<file path="src/rtl/hgw_sat_rnd_pipe_pkg.sv">
// Shared definitions for the saturating/rounding datapath blocks.
package hgw_sat_pkg;

    localparam int unsigned RND_MODE_W = 2;

    // Rounding-mode encodings; the fourth code behaves like truncation.
    typedef enum logic [RND_MODE_W-1:0] {
        RND_TRUNC     = 2'b00,
        RND_HALFUP    = 2'b01,
        RND_CONV      = 2'b10,
        RND_TRUNC_ALT = 2'b11
    } rnd_mode_e;

endpackage

</file>
<file path="src/rtl/hgw_sat_rnd_pipe_if.sv">
// Sample stream interface: input handshake/data and output handshake/data.
interface hgw_sat_rnd_pipe_if #(
    parameter int I_W  = 16,
    parameter int O_W  = 8,
    parameter int N_CH = 2
);
    logic                   in_vld;
    logic                   in_rdy;
    logic [N_CH*I_W-1:0]    in_data;
    logic [1:0]             rnd_mode;
    logic                   sym_en;
    logic                   out_vld;
    logic                   out_rdy;
    logic [N_CH*O_W-1:0]    out_data;
    logic [N_CH-1:0]        out_sat;

    // Producer/consumer environment side.
    modport master (
        output in_vld, in_data, rnd_mode, sym_en, out_rdy,
        input  in_rdy, out_vld, out_data, out_sat
    );

    // Pipeline side.
    modport slave (
        input  in_vld, in_data, rnd_mode, sym_en, out_rdy,
        output in_rdy, out_vld, out_data, out_sat
    );
endinterface

</file>
<file path="src/rtl/hgw_sat_rnd_lane.sv">
// One lane: round to I_W-SH+1 bits (S1), clip to O_W bits (S2), clip counter.
module hgw_sat_rnd_lane
    import hgw_sat_pkg::*;
#(
    parameter int I_W   = 16,
    parameter int SH    = 4,
    parameter int O_W   = 8,
    parameter int CNT_W = 16
) (
    input  logic                    clk,
    input  logic                    rst_n,
    input  logic signed [I_W-1:0]   x_i,
    input  rnd_mode_e               rnd_mode_i,
    input  logic                    sym_i,
    input  logic                    s1_ld_i,
    input  logic                    s2_ld_i,
    input  logic                    hs_i,
    input  logic                    cnt_clr_i,
    output logic signed [O_W-1:0]   y_o,
    output logic                    sat_o,
    output logic                    sticky_o,
    output logic [CNT_W-1:0]        cnt_o
);
    localparam int R_W = I_W - SH + 1;
    localparam logic signed [R_W-1:0] POS_LIM  = R_W'((2**(O_W-1)) - 1);
    localparam logic signed [R_W-1:0] NEG_SYM  = R_W'(-((2**(O_W-1)) - 1));
    localparam logic signed [R_W-1:0] NEG_FULL = R_W'(-(2**(O_W-1)));

    logic signed [R_W-1:0] rnd_d, rnd_q;
    logic signed [O_W-1:0] y_d, y_q;
    logic                  sat_d, sat_q;
    logic [CNT_W-1:0]      cnt_d, cnt_q;
    logic                  sticky_d, sticky_q;
    logic signed [R_W-1:0] neg_lim;

    if (SH == 0) begin : g_nornd
        assign rnd_d = {x_i[I_W-1], x_i};
    end else begin : g_rnd
        localparam logic [SH-1:0] HALF = SH'(1) << (SH - 1);
        logic signed [R_W-1:0] trunc;
        logic [SH-1:0]         frac;
        logic                  up;

        // Floor shift plus a round-up decision from the dropped fraction.
        always_comb begin
            trunc = R_W'(x_i >>> SH);
            frac  = x_i[SH-1:0];
            up    = 1'b0;
            case (rnd_mode_i)
                RND_HALFUP: up = frac[SH-1];
                RND_CONV:   up = frac[SH-1] && !((frac == HALF) && !trunc[0]);
                default:    up = 1'b0;
            endcase
            rnd_d = trunc + R_W'(up);
        end
    end

    // Clip the S1 value against the mode-dependent limits.
    always_comb begin
        neg_lim = sym_i ? NEG_SYM : NEG_FULL;
        y_d     = rnd_q[O_W-1:0];
        sat_d   = 1'b0;
        if (rnd_q > POS_LIM) begin
            y_d   = POS_LIM[O_W-1:0];
            sat_d = 1'b1;
        end else if (rnd_q < neg_lim) begin
            y_d   = neg_lim[O_W-1:0];
            sat_d = 1'b1;
        end
    end

    // Saturating clip counter and sticky flag; clear wins over increment.
    always_comb begin
        cnt_d    = cnt_q;
        sticky_d = sticky_q;
        if (cnt_clr_i) begin
            cnt_d    = '0;
            sticky_d = 1'b0;
        end else if (hs_i && sat_q) begin
            sticky_d = 1'b1;
            if (cnt_q != '1) cnt_d = cnt_q + CNT_W'(1);
        end
    end

    // S1 register: rounded value.
    always_ff @(posedge clk or negedge rst_n) begin
        if (!rst_n)       rnd_q <= '0;
        else if (s1_ld_i) rnd_q <= rnd_d;
    end

    // S2 register: clipped value and clip flag.
    always_ff @(posedge clk or negedge rst_n) begin
        if (!rst_n) begin
            y_q   <= '0;
            sat_q <= 1'b0;
        end else if (s2_ld_i) begin
            y_q   <= y_d;
            sat_q <= sat_d;
        end
    end

    // Counter state.
    always_ff @(posedge clk or negedge rst_n) begin
        if (!rst_n) begin
            cnt_q    <= '0;
            sticky_q <= 1'b0;
        end else begin
            cnt_q    <= cnt_d;
            sticky_q <= sticky_d;
        end
    end

    assign y_o      = y_q;
    assign sat_o    = sat_q;
    assign sticky_o = sticky_q;
    assign cnt_o    = cnt_q;
endmodule

</file>
<file path="src/rtl/hgw_sat_rnd_pipe.sv">
// Two-stage round/saturate pipeline over N_CH packed lanes with handshake.
module hgw_sat_rnd_pipe
    import hgw_sat_pkg::*;
#(
    parameter int I_W   = 16,
    parameter int SH    = 4,
    parameter int O_W   = 8,
    parameter int N_CH  = 2,
    parameter int CNT_W = 16
) (
    input  logic                    clk,
    input  logic                    rst_n,
    hgw_sat_rnd_pipe_if.slave       bus,
    input  logic                    cnt_clr,
    output logic [N_CH-1:0]         sat_sticky,
    output logic [N_CH*CNT_W-1:0]   sat_cnt
);
`ifdef RTL_SIM
    if ((I_W - SH < O_W) || (O_W < 2)) begin : g_param_err
        $error("hgw_sat_rnd_pipe: requires I_W-SH >= O_W >= 2");
    end
`endif

    logic s1_vld_d, s1_vld_q, s2_vld_d, s2_vld_q, sym_q;
    logic s1_adv, s2_adv, s1_ld, s2_ld, out_hs;

    logic signed [O_W-1:0] lane_y      [N_CH];
    logic                  lane_sat    [N_CH];
    logic                  lane_sticky [N_CH];
    logic [CNT_W-1:0]      lane_cnt    [N_CH];

    // Stage advance and valid propagation.
    always_comb begin
        s2_adv   = !s2_vld_q || bus.out_rdy;
        s1_adv   = !s1_vld_q || s2_adv;
        s1_ld    = s1_adv && bus.in_vld;
        s2_ld    = s2_adv && s1_vld_q;
        s1_vld_d = s1_adv ? bus.in_vld : s1_vld_q;
        s2_vld_d = s2_adv ? s1_vld_q : s2_vld_q;
        out_hs   = s2_vld_q && bus.out_rdy;
    end

    // Valid flags and the clip mode travelling with the S1 sample.
    always_ff @(posedge clk or negedge rst_n) begin
        if (!rst_n) begin
            s1_vld_q <= 1'b0;
            s2_vld_q <= 1'b0;
            sym_q    <= 1'b0;
        end else begin
            s1_vld_q <= s1_vld_d;
            s2_vld_q <= s2_vld_d;
            if (s1_ld) sym_q <= bus.sym_en;
        end
    end

    for (genvar k = 0; k < N_CH; k++) begin : g_lane
        hgw_sat_rnd_lane #(
            .I_W   (I_W),
            .SH    (SH),
            .O_W   (O_W),
            .CNT_W (CNT_W)
        ) u_lane (
            .clk        (clk),
            .rst_n      (rst_n),
            .x_i        (bus.in_data[k*I_W +: I_W]),
            .rnd_mode_i (rnd_mode_e'(bus.rnd_mode)),
            .sym_i      (sym_q),
            .s1_ld_i    (s1_ld),
            .s2_ld_i    (s2_ld),
            .hs_i       (out_hs),
            .cnt_clr_i  (cnt_clr),
            .y_o        (lane_y[k]),
            .sat_o      (lane_sat[k]),
            .sticky_o   (lane_sticky[k]),
            .cnt_o      (lane_cnt[k])
        );
    end

    // Pack per-lane results onto the output buses.
    always_comb begin
        bus.out_data = '0;
        bus.out_sat  = '0;
        sat_sticky   = '0;
        sat_cnt      = '0;
        for (int unsigned k = 0; k < N_CH; k++) begin
            bus.out_data[k*O_W +: O_W]  = lane_y[k];
            bus.out_sat[k]              = lane_sat[k];
            sat_sticky[k]               = lane_sticky[k];
            sat_cnt[k*CNT_W +: CNT_W]   = lane_cnt[k];
        end
    end

    assign bus.in_rdy  = s1_adv;
    assign bus.out_vld = s2_vld_q;
endmodule

</file>
<file path="src/flat_wrapper.sv">
// flat-port wrapper written by rule: the top's interface ports become plain ports
module hgw_sat_rnd_pipe_flat import hgw_sat_pkg::*;
#(
    parameter int I_W   = 16,
    parameter int SH    = 4,
    parameter int O_W   = 8,
    parameter int N_CH  = 2,
    parameter int CNT_W = 16
)
  (clk, rst_n, cnt_clr, sat_sticky, sat_cnt, bus_in_vld, bus_in_data, bus_rnd_mode, bus_sym_en, bus_out_rdy, bus_in_rdy, bus_out_vld, bus_out_data, bus_out_sat);
  hgw_sat_rnd_pipe_if #(.I_W(I_W), .O_W(O_W), .N_CH(N_CH)) bus_i ();
  input  logic clk;
  input  logic rst_n;
  input  logic cnt_clr;
  output logic [N_CH-1:0] sat_sticky;
  output logic [N_CH*CNT_W-1:0] sat_cnt;
  input wire logic [$bits(bus_i.in_vld)-1:0] bus_in_vld;
  input wire logic [$bits(bus_i.in_data)-1:0] bus_in_data;
  input wire logic [$bits(bus_i.rnd_mode)-1:0] bus_rnd_mode;
  input wire logic [$bits(bus_i.sym_en)-1:0] bus_sym_en;
  input wire logic [$bits(bus_i.out_rdy)-1:0] bus_out_rdy;
  output wire logic [$bits(bus_i.in_rdy)-1:0] bus_in_rdy;
  output wire logic [$bits(bus_i.out_vld)-1:0] bus_out_vld;
  output wire logic [$bits(bus_i.out_data)-1:0] bus_out_data;
  output wire logic [$bits(bus_i.out_sat)-1:0] bus_out_sat;
  assign bus_i.in_vld = bus_in_vld;
  assign bus_i.in_data = bus_in_data;
  assign bus_i.rnd_mode = bus_rnd_mode;
  assign bus_i.sym_en = bus_sym_en;
  assign bus_i.out_rdy = bus_out_rdy;
  assign bus_in_rdy = bus_i.in_rdy;
  assign bus_out_vld = bus_i.out_vld;
  assign bus_out_data = bus_i.out_data;
  assign bus_out_sat = bus_i.out_sat;
  hgw_sat_rnd_pipe #(.I_W(I_W), .SH(SH), .O_W(O_W), .N_CH(N_CH), .CNT_W(CNT_W)) u_core (.clk(clk), .rst_n(rst_n), .bus(bus_i), .cnt_clr(cnt_clr), .sat_sticky(sat_sticky), .sat_cnt(sat_cnt));
endmodule
</file>
<file path="config.mk">
export PLATFORM = ihp-sg13g2
export DESIGN_NAME = hgw_sat_rnd_pipe_flat
export DESIGN_NICKNAME = d
export VERILOG_FILES = /design/src/rtl/hgw_sat_rnd_pipe_pkg.sv /design/src/rtl/hgw_sat_rnd_pipe_if.sv /design/src/rtl/hgw_sat_rnd_lane.sv /design/src/rtl/hgw_sat_rnd_pipe.sv /design/src/flat_wrapper.sv
export SDC_FILE = /design/constraint.sdc
export NUM_CORES = 1
export LEC_CHECK = 0
export BUFFER_PORTS_ARGS = -buffer_cell sg13g2_buf_1
export CAP_MARGIN = 20
export CORE_MARGIN = 24
export CORE_UTILIZATION = 50
export CTS_CLUSTER_SIZE = 6
export DETAILED_ROUTE_END_ITERATION = 10
export GPL_TIMING_DRIVEN = 0
export PLACE_DENSITY_LB_ADDON = 0.15
export REMOVE_ABC_BUFFERS = 1
export SLEW_MARGIN = 25
export SYNTH_ARGS = -nofsm -noshare
export SYNTH_HDL_FRONTEND = slang
export SYNTH_HIERARCHICAL = 1
export SYNTH_SLANG_ARGS = --single-unit
</file>
<file path="constraint.sdc">
create_clock -name clk -period 1.45 [get_ports clk]
set_clock_uncertainty 0.15 [all_clocks]
set_input_delay 0.2175 -clock clk [delete_from_list [all_inputs] [get_ports clk]]
set_output_delay 0.2175 -clock clk [all_outputs]
set_load 0.02 [all_outputs]
</file>
# After elaboration in Yosys (flattened, before gate mapping)
# Index checks and enable logic that the tools add are counted.
# Widths: inputs -> output; s select.
# totals
ff_bits,81
input_bits,40
output_inout_bits,54
wordCells,71
# op_classes
n_addsub,4
order_cmp,4
n_eq_ne,6
muxes,21
n_reduce_logical,23
# op_table
operator,count
$mux 16,6
$add 16x1->16 const B,2
$mux 8,4
$ne 16x16->1 const B,2
$add 12x2->13,2
$gt 13x8->1 const B,2
$lt 13x13->1,1
$lt 13x8->1,1
$logic_and 1x1->1,9
$mux 1,9
$eq 4x4->1 const B,2
$reduce_bool 2->1,4
$logic_not 1->1,6
$pmux 1 s2,2
$reduce_and 2->1,2
$eq 2x1->1 const B,1
$eq 2x2->1 const B,1
$logic_or 1x1->1,2

# Logic depth before layout (Yosys ltp)
# Gate-level depths: netlist of run 1.
# depth
ltp_word,6
mapped_depth,6
depth_no_buf,6

# Cells and area by module
# The synthesis of run 1 kept the hierarchy.
# modules_own_cells
mod,n_inst,cells_per_inst,area_per_inst_um2,seq_area_each_um2
hgw_sat_rnd_lane,2,215,3614.3,1910.6
hgw_sat_rnd_pipe,1,11,232.2,147.0

# Worst setup path after synthesis of run 1
# No wires, ideal clock.
# synth_path
kind,register to register
from,reg u_core.g_lane[0].u_lane.cnt_q[7]
to,reg u_core.g_lane[0].u_lane.cnt_q[14]
setup_time_ns,0.117
t_arrival_ns,1.134
required_time_ns,1.183
setup_slack_ns,0.049
path_stages_with_launch,6
n_path_buf,0
synth_period_minus_slack_ns,1.401
path_cell_list,dfrbpq_1 nand4_1 nor4_2 and3_1 mux2_1 and2_1
# synth_via
elab_chain_cells,4
elab_cells_between_ends,7
classes_between,1 x add/sub; 1 x eq/ne; 3 x mux; 2 x reduce/logical
# synth_lines
element,line_no,rtl
"start, declared",hgw_sat_rnd_lane.sv:32,"logic [CNT_W-1:0] cnt_d, cnt_q;"
"start signal, assigned",hgw_sat_rnd_lane.sv:108,cnt_q <= cnt_d;
$add 16x1->16,hgw_sat_rnd_lane.sv:81,if (cnt_q != '1) cnt_d = cnt_q + CNT_W'(1);
$mux 16,hgw_sat_rnd_lane.sv:81,
$mux 16,hgw_sat_rnd_lane.sv:79,end else if (hs_i && sat_q) begin
$mux 16,hgw_sat_rnd_lane.sv:76,if (cnt_clr_i) begin
# Several ways; a longest one is shown, not always the timed one. The select of a mux whose other input is x is not followed.
# A chain may end at the register's enable or synchronous reset.

# Final worst setup path of run 1
# layout_path
from,reg u_core.g_lane[0].u_lane.cnt_q[8]
to,reg u_core.g_lane[0].u_lane.cnt_q[14]
# The elaborated chain is that of the path after synthesis.

==> results.cfg, run 1 <==
[yosys]
post-synth-top-area-cell = dfrbpq_1
yosysWarnings = 6
netlist.area_leader.share = 0.532
ys_top_cells_by_area = dfrbpq_1 53%, nor2_1 6.4%, xor2_1 4.7%
synth-seq-area-share = 0.532
avgSynthCellArea_um2 = 16.9
ys_seq_elements = 81
yosys.cell_types.count = 27
syn_inst = 441
syn_area_um2 = 7460
synth-main-ff-cell = dfrbpq_1

[worst_setup_path]
crit_path_start_kind = flop
cpPeakStageDelay_ns = 0.23
worst_path_max_delay_cell = dfrbpq_1
worstPathCellList = nand4_1 > buf_1 > nor4_2 > and3_1 > mux2_1 > and2_1
cp-end-kind = flop
path_max_fanout = 4
crit_required_ns = 1.52
rrSetupSlack_ns = 0.08
ff2ff_path_depth = 6
r2r-start = u_core/g_lane[0].u_lane/cnt_o[8]$_DFFE_PN0P_
worstSetupPathType = reg -> reg
r2r-end = u_core/g_lane[0].u_lane/cnt_o[14]$_DFFE_PN0P_
arrival_ns = 1.45

[routing]
wl_metal3_mm = 6.83
initialDrtViolationCount = 271
dr.pass1.iters = 4
drc = 0
wl_mm = 14.8
wl_metal4_um = 133
wire_per_inst_um = 23.9
antenna_left = 0
vias = 3673
viasPerCell = 5.94
metal2_length_mm = 7.82
top_layer = Metal4

[pwr]
p_per_area_nw_per_um2 = 594
peakVddDrop_mv = 13.2
p_leak_uw = 0.363

[placement]
gp_routability_congestion = 0.542
dpl.hpwl_mm = 11.3
port-buffer-count = 93

[sta]
hold_viol = 1
max_freq_ghz = 0.728
slew_violations = 0
fin_crit_sh = 0.948
drv_fanout = 1
period_minus_slack_ns = 1.37
setup_tns_ns = 0
tightestPinTransition_ns = 0.236
relSlewSlack = 0.906
fin_hold_ws_ns = -0.000116
finalSetupViolCount = 0

[die]
die_h_um = 170
core_um2 = 14300
tap_cells = 0
start_util = 0.522
rows = 31
die-width_um = 170
die_area_um2 = 29000
io_pins = 94

[min_path]
hold_start = bus_out_rdy
holdCritPathClass = in -> reg
hold_end = u_core/s1_vld_q$_DFFE_PN0P_
hold_depth = 3

[clock_tree]
cts_sinks = 81
worstSkewPairLatency_ns = 0.33
cts_max_level = 4
cts_tree = done
cts_made_buffers = 17
clk_path_buf_depth = 2
clock-root-buffer = buf_4
path_clk_slew_ns = 0.04

[global_routing]
grt_start_max_net_pins = 17
grt_pass1_wl_mm = 23.6
antenna_found_initial = 0
grt_pass1_vias = 3825
grtUsageTotal = 0.0706
grt-ovfl-total = 0

[run_status]
status = finished with violations
failed_checks = hold timing, fanout limit

[layout]
n_antenna_cell = 0
nNetsFinal = 645
drive_above_1_share = 0.0583
syn2layout_area_growth_pct = 23.3

[run]
maxCapViolations = 0
[critical path: cells and delay by family, from the launching register on]
family	cells	cell delay, ns
buffers and inverters	1	0.11
DFF	1	0.23
muxes	1	0.17
and+or+nand+nor	4	0.61
[layout make-up]
type                       instances  area (um2)
inverter                          24         131
multi-input combinational        320        3260
clock buffer                      17         392
fill                             747        5090
clock inverter                    15        81.6
timing repair buffer             161        1370
sequential                        81        3970
[state kept, by name, summed over array words and instances (netlist names)]
register	flops
u_core/bus.out_vld	1
u_core/sym_q	1
u_core/s1_vld_q	1
u_core/g_lane.u_lane/cnt_o	32
u_core/g_lane.u_lane/sat_o	2
u_core/g_lane.u_lane/sticky_o	2
u_core/g_lane.u_lane/rnd_q	26
u_core/g_lane.u_lane/y_o	16
[stage by stage]
stage,area (um2),utilization,setup WS (ns),instances,power (uW)
6_report,9200,0.644,0.0756,618,5460
4_1_cts,9090,0.636,-0.0241,608,5490
3_3_place_gp,8020,0.561,-1.08,518,3960
5_1_grt,9200,0.644,-0.0175,618,5690
2_1_floorplan,7340,-,-0.0164,425,3710
3_5_place_dp,8270,0.579,-0.0767,553,3990
[repair_timing]
| action | CTS | global route |
|---|---|---|
| endpoints found under the setup margin | 2 | 35 |
| hold buffers | 19 | 0 |
| resized for setup | 0 | 9 |
| pin swaps | 1 | 10 |
| setup buffers | 4 | 10 |
| hold endpoints to repair | 21 | 0 |
| gates cloned | 0 | 0 |
[how the worst max path moves through the flow]
| stage | from | endpoint | slack [ns] | cells after the start |
|---|---|---|---|---|
| after floorplan | u_core/bus.out_vld$_DFFE_PN0P_ | u_core/sym_q$_DFFE_PN0P_ | -0.02 | 3 |
| after global placement | rst_n | u_core/g_lane[0].u_lane/rnd_q[10]$_DFFE_PN0P_ | -1.08 | 1 |
| after detailed placement | bus_out_rdy | u_core/g_lane[1].u_lane/cnt_o[14]$_DFFE_PN0P_ | -0.08 | 7 |
| after CTS | u_core/g_lane[1].u_lane/cnt_o[1]$_DFFE_PN0P_ | u_core/g_lane[1].u_lane/cnt_o[14]$_DFFE_PN0P_ | -0.02 | 5 |
| after global routing | u_core/g_lane[0].u_lane/cnt_o[7]$_DFFE_PN0P_ | u_core/g_lane[0].u_lane/cnt_o[14]$_DFFE_PN0P_ | -0.02 | 6 |
| final | u_core/g_lane[0].u_lane/cnt_o[8]$_DFFE_PN0P_ | u_core/g_lane[0].u_lane/cnt_o[14]$_DFFE_PN0P_ | 0.08 | 6 |
[placed cells by master (no fill, tap or decap), types with 19 or more instances in the layout]
master,netlist,routed
a21oi_1,36,36
buf_1,16,134
dfrbpq_1,81,79
dlygate4sd3_1,0,19
inv_1,24,39
nand2_1,22,20
nand4_1,20,20
nor2_1,66,66
nor3_1,30,30
xor2_1,24,24
[routing by layer]
layer / track usage / up-vias
Metal1: - / 1947
Metal2: 0.175 / 1686
Metal3: 0.114 / 40
Metal4: 0 / 0
Metal5: 0 / -
[synthesized netlist by cell type, drive strengths merged (6+ instances only)]
cell,count
dfrbpq,81
nor2,66
a21oi,36
nor3,32
inv,24
xor2,24
nand2,22
nand4,20
nor4,18
buf,16
o21ai,16
xnor2,16
and2,13
nand3,12
and3,10
a221oi,6
[report_power, final]
part	total, uW	switching, uW	internal (uW)
Combinational	594	363	231
Sequential	3400	112	3290
Clock	1470	606	863
Total	5460	1080	4380
[kinds of logic (layout without fill, tap and decap cells)]
family	after synthesis	count (layout)	share of synthesized area
simple gates	213	213	0.263
buf+inv	40	217	0.0331
compound gates	62	62	0.0817
flops	81	81	0.532
xor+xnor	40	40	0.0778
mux	5	5	0.0122
(Power assumes the default switching activity.)
==> run 2, diff against run 1 <==
- CORE_UTILIZATION: 50 -> 45
==> results.cfg, run 2 (same netlist as run 1, synthesis figures left out) <==
[clock_tree]
clock-root-buffer = buf_4
cts_made_buffers = 17
worstSkewPairLatency_ns = 0.33
cts_sinks = 81
path_clk_slew_ns = 0.03
clk_path_buf_depth = 2
cts_tree = done
cts_max_level = 4

[routing]
dr.pass1.iters = 5
antenna_left = 0
wire_per_inst_um = 24.2
drc = 0
wl_mm = 14.9
vias = 3665
metal2_length_mm = 7.87
wl_metal4_um = 205
viasPerCell = 5.95
wl_metal3_mm = 6.81
initialDrtViolationCount = 169

[placement]
gp_routability_congestion = 0.544
port-buffer-count = 93
dpl_cell_area_um2 = 8270
dpl.hpwl_mm = 11.5
post-place-ws_ns = -0.124

[layout]
n_antenna_cell = 0
drive_above_1_share = 0.0519
final_cell_mix = 132 x buf_1, 81 x dfrbpq_1, 66 x nor2_1
num-fill-cells = 872
layout_commonest_cell = buf_1
stdcell_area_um2 = 9180
largest_register_ff_count = 32
syn2layout_area_growth_pct = 23.0
nNetsFinal = 643

[sta]
period_minus_slack_ns = 1.40
fin_crit_sh = 0.968
tightestPinTransition_ns = 0.302
slew_violations = 0
setup_ws_ns = 0.0468
fin_hold_ws_ns = 0.0193
drv_fanout = 1
rsz0062_at_grt = false
hold_viol = 0
max_freq_ghz = 0.713
finalSetupViolCount = 0
relSlewSlack = 0.879

[global_routing]
antenna_found_initial = 0
grt_pass1_wl_mm = 24.0
grtUsageTotal = 0.0665
grt_start_max_net_pins = 17
grt-ovfl-total = 0
grt_pass1_vias = 3759

[die]
die-width_um = 177
start_util = 0.465
rows = 33
die_area_um2 = 31200
io_pins = 94
die_h_um = 177
tap_cells = 0
core_um2 = 16000

[run_status]
failed_checks = fanout limit
status = finished with violations

[pwr]
p_leak_uw = 0.475
peakVddDrop_mv = 4.38
p_per_area_nw_per_um2 = 595

[worst_setup_path]
arrival_ns = 1.48
worstPathCellList = nand4_1 > nor4_2 > and3_1 > mux2_1 > and2_1
worstSetupPathType = reg -> reg
cp-end-kind = flop
crit_path_start_kind = flop
cpPeakStageDelay_ns = 0.24
crit_required_ns = 1.52
worst_path_max_delay_cell = dfrbpq_1
path_max_fanout = 6

[run]
maxCapViolations = 0

[min_path]
holdCritPathClass = in -> reg
## run 2: cell count changes in the layout (fill, tap and decap cells not counted), sizes merged
cell / before / now
buf: 159 / 156
dlygate4sd3: 19 / 20
## run 2: routing by layer
metal   part of all wire  track usage  vias to the layer above
Metal5                 0            0                        -
Metal4             0.014            0                        0
Metal3              0.46        0.106                       50
Metal2              0.53        0.167                     1673
Metal1                 -            -                     1942
## run 2: final timing paths
| kind | start | end | slack, ns | depth (start not counted) |
|---|---|---|---|---|
| setup / recovery | u_core/g_lane[1].u_lane/cnt_o[0]$_DFFE_PN0P_ | u_core/g_lane[1].u_lane/cnt_o[14]$_DFFE_PN0P_ | 0.05 | 5 |
| hold / removal | bus_out_rdy | u_core/s1_vld_q$_DFFE_PN0P_ | 0.02 | 3 |
| setup reg to reg | u_core/g_lane[1].u_lane/cnt_o[0]$_DFFE_PN0P_ | u_core/g_lane[1].u_lane/cnt_o[14]$_DFFE_PN0P_ | 0.05 | 5 |
| hold reg to reg | u_core/g_lane[1].u_lane/sticky_o$_DFFE_PN0P_ | u_core/g_lane[1].u_lane/sticky_o$_DFFE_PN0P_ | 0.14 | 2 |
| max in group asynchronous | rst_n | u_core/g_lane[1].u_lane/cnt_o[11]$_DFFE_PN0P_ | 0.44 | 4 |
| min in group asynchronous | rst_n | u_core/g_lane[0].u_lane/cnt_o[15]$_DFFE_PN0P_ | 0.08 | 2 |
## run 2: final cells by class
class                      instances  area [um2]  share of cell area
clock inverter                    15        81.6             0.00890
inverter                          24         131              0.0142
sequential                        81        3970               0.432
clock buffer                      17         392              0.0427
multi-input combinational        320        3250               0.354
timing repair buffer             159        1350               0.147
## run 2: report_power, final
group / internal, uW / switching, uW / total (uW)
sequential: 3290 / 113 / 3400
clock: 863 / 607 / 1470
combinational: 231 / 360 / 591
## run 2: repair_timing
item                                    in CTS  in global routing
resized for setup                            2                  4
hold buffers                                20                  0
endpoints found under the hold margin       22                  0
pin swaps                                    3                  9
setup buffers                                4                  8
endpoints found under the setup margin       2                 23
## run 2: per-stage QoR
step | cells | util | setup TNS, ns | total power (uW)
floorplan | 425 | - | -0.0164 | 3710
global placement | 518 | 0.500 | -94.07 | 3970
detailed placement | 552 | 0.515 | -1.04 | 4000
CTS | 608 | 0.567 | 0 | 5510
global route | 616 | 0.572 | 0 | 5700
finish | 616 | 0.572 | 0 | 5460
## run 2: critical path, delay by kind of cell (launching register included)
kind / cells / cell delay [ns]
muxes: 1 / 0.17
and+or+nand+nor: 4 / 0.75
DFF: 1 / 0.24
==> run 3, diff against run 2 <==
- GPL_TIMING_DRIVEN: 0 -> unset
==> results.cfg, run 3 (same netlist as run 1, synthesis figures left out) <==
[worst_setup_path]
rrSetupSlack_ns = 0.11
r2r-end = u_core/g_lane[1].u_lane/cnt_o[10]$_DFFE_PN0P_
crit_required_ns = 1.08
r2r-start = u_core/g_lane[1].u_lane/cnt_o[2]$_DFFE_PN0P_
worstSetupPathType = reg -> out
cp-end-kind = output pin
ff2ff_path_depth = 5
path_max_fanout = 3
arrival_ns = 1.00
crit_path_start_kind = flop

[global_routing]
metal3_usage = 0.109
grt_pass1_wl_mm = 24.2
grt-ovfl-total = 0
busiest_layer = Metal2
grt_start_max_net_pins = 17
antenna_found_initial = 0
grtUsageTotal = 0.0676
grt_pass1_vias = 3858
metal2_usage = 0.167
grt_use_metal4 = 0.000289

[sta]
period_minus_slack_ns = 1.37
hold_viol = 0
slew_violations = 0
rsz0062_at_grt = false
max_freq_ghz = 0.732
setup_tns_ns = 0
setup_ws_ns = 0.0841
relSlewSlack = 0.885
fin_crit_sh = 0.942
tightestPinTransition_ns = 0.287
drv_fanout = 1
finalSetupViolCount = 0

[pwr]
peakVddDrop_mv = 5.80
p_leak_uw = 0.466
p_per_area_nw_per_um2 = 584

[run_status]
failed_checks = fanout limit
status = finished with violations

[clock_tree]
cts_tree = done
clk_path_buf_depth = 2
clock-root-buffer = buf_4
worstSkewPairLatency_ns = 0.34
cts_max_level = 4
cts_sinks = 81
path_clk_slew_ns = 0.03
cts_made_buffers = 17

[layout]
nNetsFinal = 662
multi_input_area_um2 = 3250
layout_commonest_cell = buf_1
stdcell_area_um2 = 9390
largest_register_ff_count = 32
num-fill-cells = 869
syn2layout_area_growth_pct = 25.9
n_antenna_cell = 0
final_cell_mix = 140 x buf_1, 81 x dfrbpq_1, 66 x nor2_1
drive_above_1_share = 0.0630
seqCellArea_um2 = 3970

[die]
die_h_um = 177
die_area_um2 = 31200
io_pins = 94
die-width_um = 177
start_util = 0.465
tap_cells = 0
rows = 33
core_um2 = 16000

[placement]
dpl.hpwl_mm = 11.8
port-buffer-count = 93
post-place-ws_ns = 0.0577
dpl_cell_area_um2 = 8500
gp_routability_congestion = 0.542

[routing]
initialDrtViolationCount = 148
antenna_left = 0
wl_mm = 15.2
viasPerCell = 5.81
dr.pass1.iters = 4
wire_per_inst_um = 23.9
drc = 0
vias = 3688

[run]
maxCapViolations = 0

[min_path]
hold_end = u_core/g_lane[0].u_lane/rnd_q[1]$_DFFE_PN0P_
hold_depth = 3
hold_start = bus_in_data[5]
holdCritPathClass = in -> reg
## run 3: cell count changes in the layout (fill, tap and decap cells not counted), moves of 2 or more
cell | previous run | this run
dlygate4sd3_1 | 20 | 22
nand2_1 | 20 | 22
buf_4 | 2 | 5
nand2_2 | 2 | 0
buf_2 | 6 | 10
buf_1 | 132 | 140
buf_8 | 16 | 18
## run 3: worst max-delay path, stage by stage (launching register included)
cell	delay, ns
dfrbpq_1	0.18
buf_1	0.10
nand3b_1	0.17
buf_2	0.12
buf_2	0.10
## run 3: area by class of cell
| cell class | instances | share of cell area |
|---|---|---|
| clock buffer | 17 | 0.0417 |
| timing repair buffer | 178 | 0.167 |
| inverter | 24 | 0.0139 |
| sequential | 81 | 0.423 |
| clock inverter | 15 | 0.00869 |
| multi-input combinational | 320 | 0.346 |
## run 3: worst max path at each step
stage / start / to / slack [ns]
after floorplan: u_core/bus.out_vld$_DFFE_PN0P_ / u_core/sym_q$_DFFE_PN0P_ / -0.02
after global placement: bus_out_rdy / u_core/g_lane[0].u_lane/cnt_o[14]$_DFFE_PN0P_ / 0.1
after detailed placement: bus_rnd_mode[0] / u_core/g_lane[1].u_lane/rnd_q[11]$_DFFE_PN0P_ / 0.06
after CTS: u_core/bus.out_vld$_DFFE_PN0P_ / bus_in_rdy / 0.06
after global routing: u_core/bus.out_vld$_DFFE_PN0P_ / bus_in_rdy / 0.002
final: u_core/bus.out_vld$_DFFE_PN0P_ / bus_in_rdy / 0.08
## run 3: through the flow
stage / instances / power (uW) / utilization / hold slack, ns
after floorplan: 425 / 3710 / - / 0.120
after global placement: 575 / 4000 / 0.529 / 0.130
after detailed placement: 575 / 4020 / 0.529 / 0.133
after CTS: 629 / 5530 / 0.581 / 0.00293
after global routing: 635 / 5730 / 0.585 / 0.000799
final: 635 / 5480 / 0.585 / 0.0199
## run 3: timing repair
item	in CTS	in global routing
resized for setup	0	3
hold endpoints to repair	24	0
setup buffers	0	6
setup endpoints to repair	0	10
hold buffers	22	0
## run 3: power breakdown
part	switching, uW	total, uW	internal, uW
Clock	604	1470	863
Sequential	105	3390	3290
Combinational	371	623	252
## run 3: layer usage
| layer | part of all wire | wire length (um) |
|---|---|---|
| Metal5 | 0 | 0 |
| Metal4 | 0.020 | 305 |
| Metal3 | 0.45 | 6860 |
| Metal2 | 0.53 | 8020 |
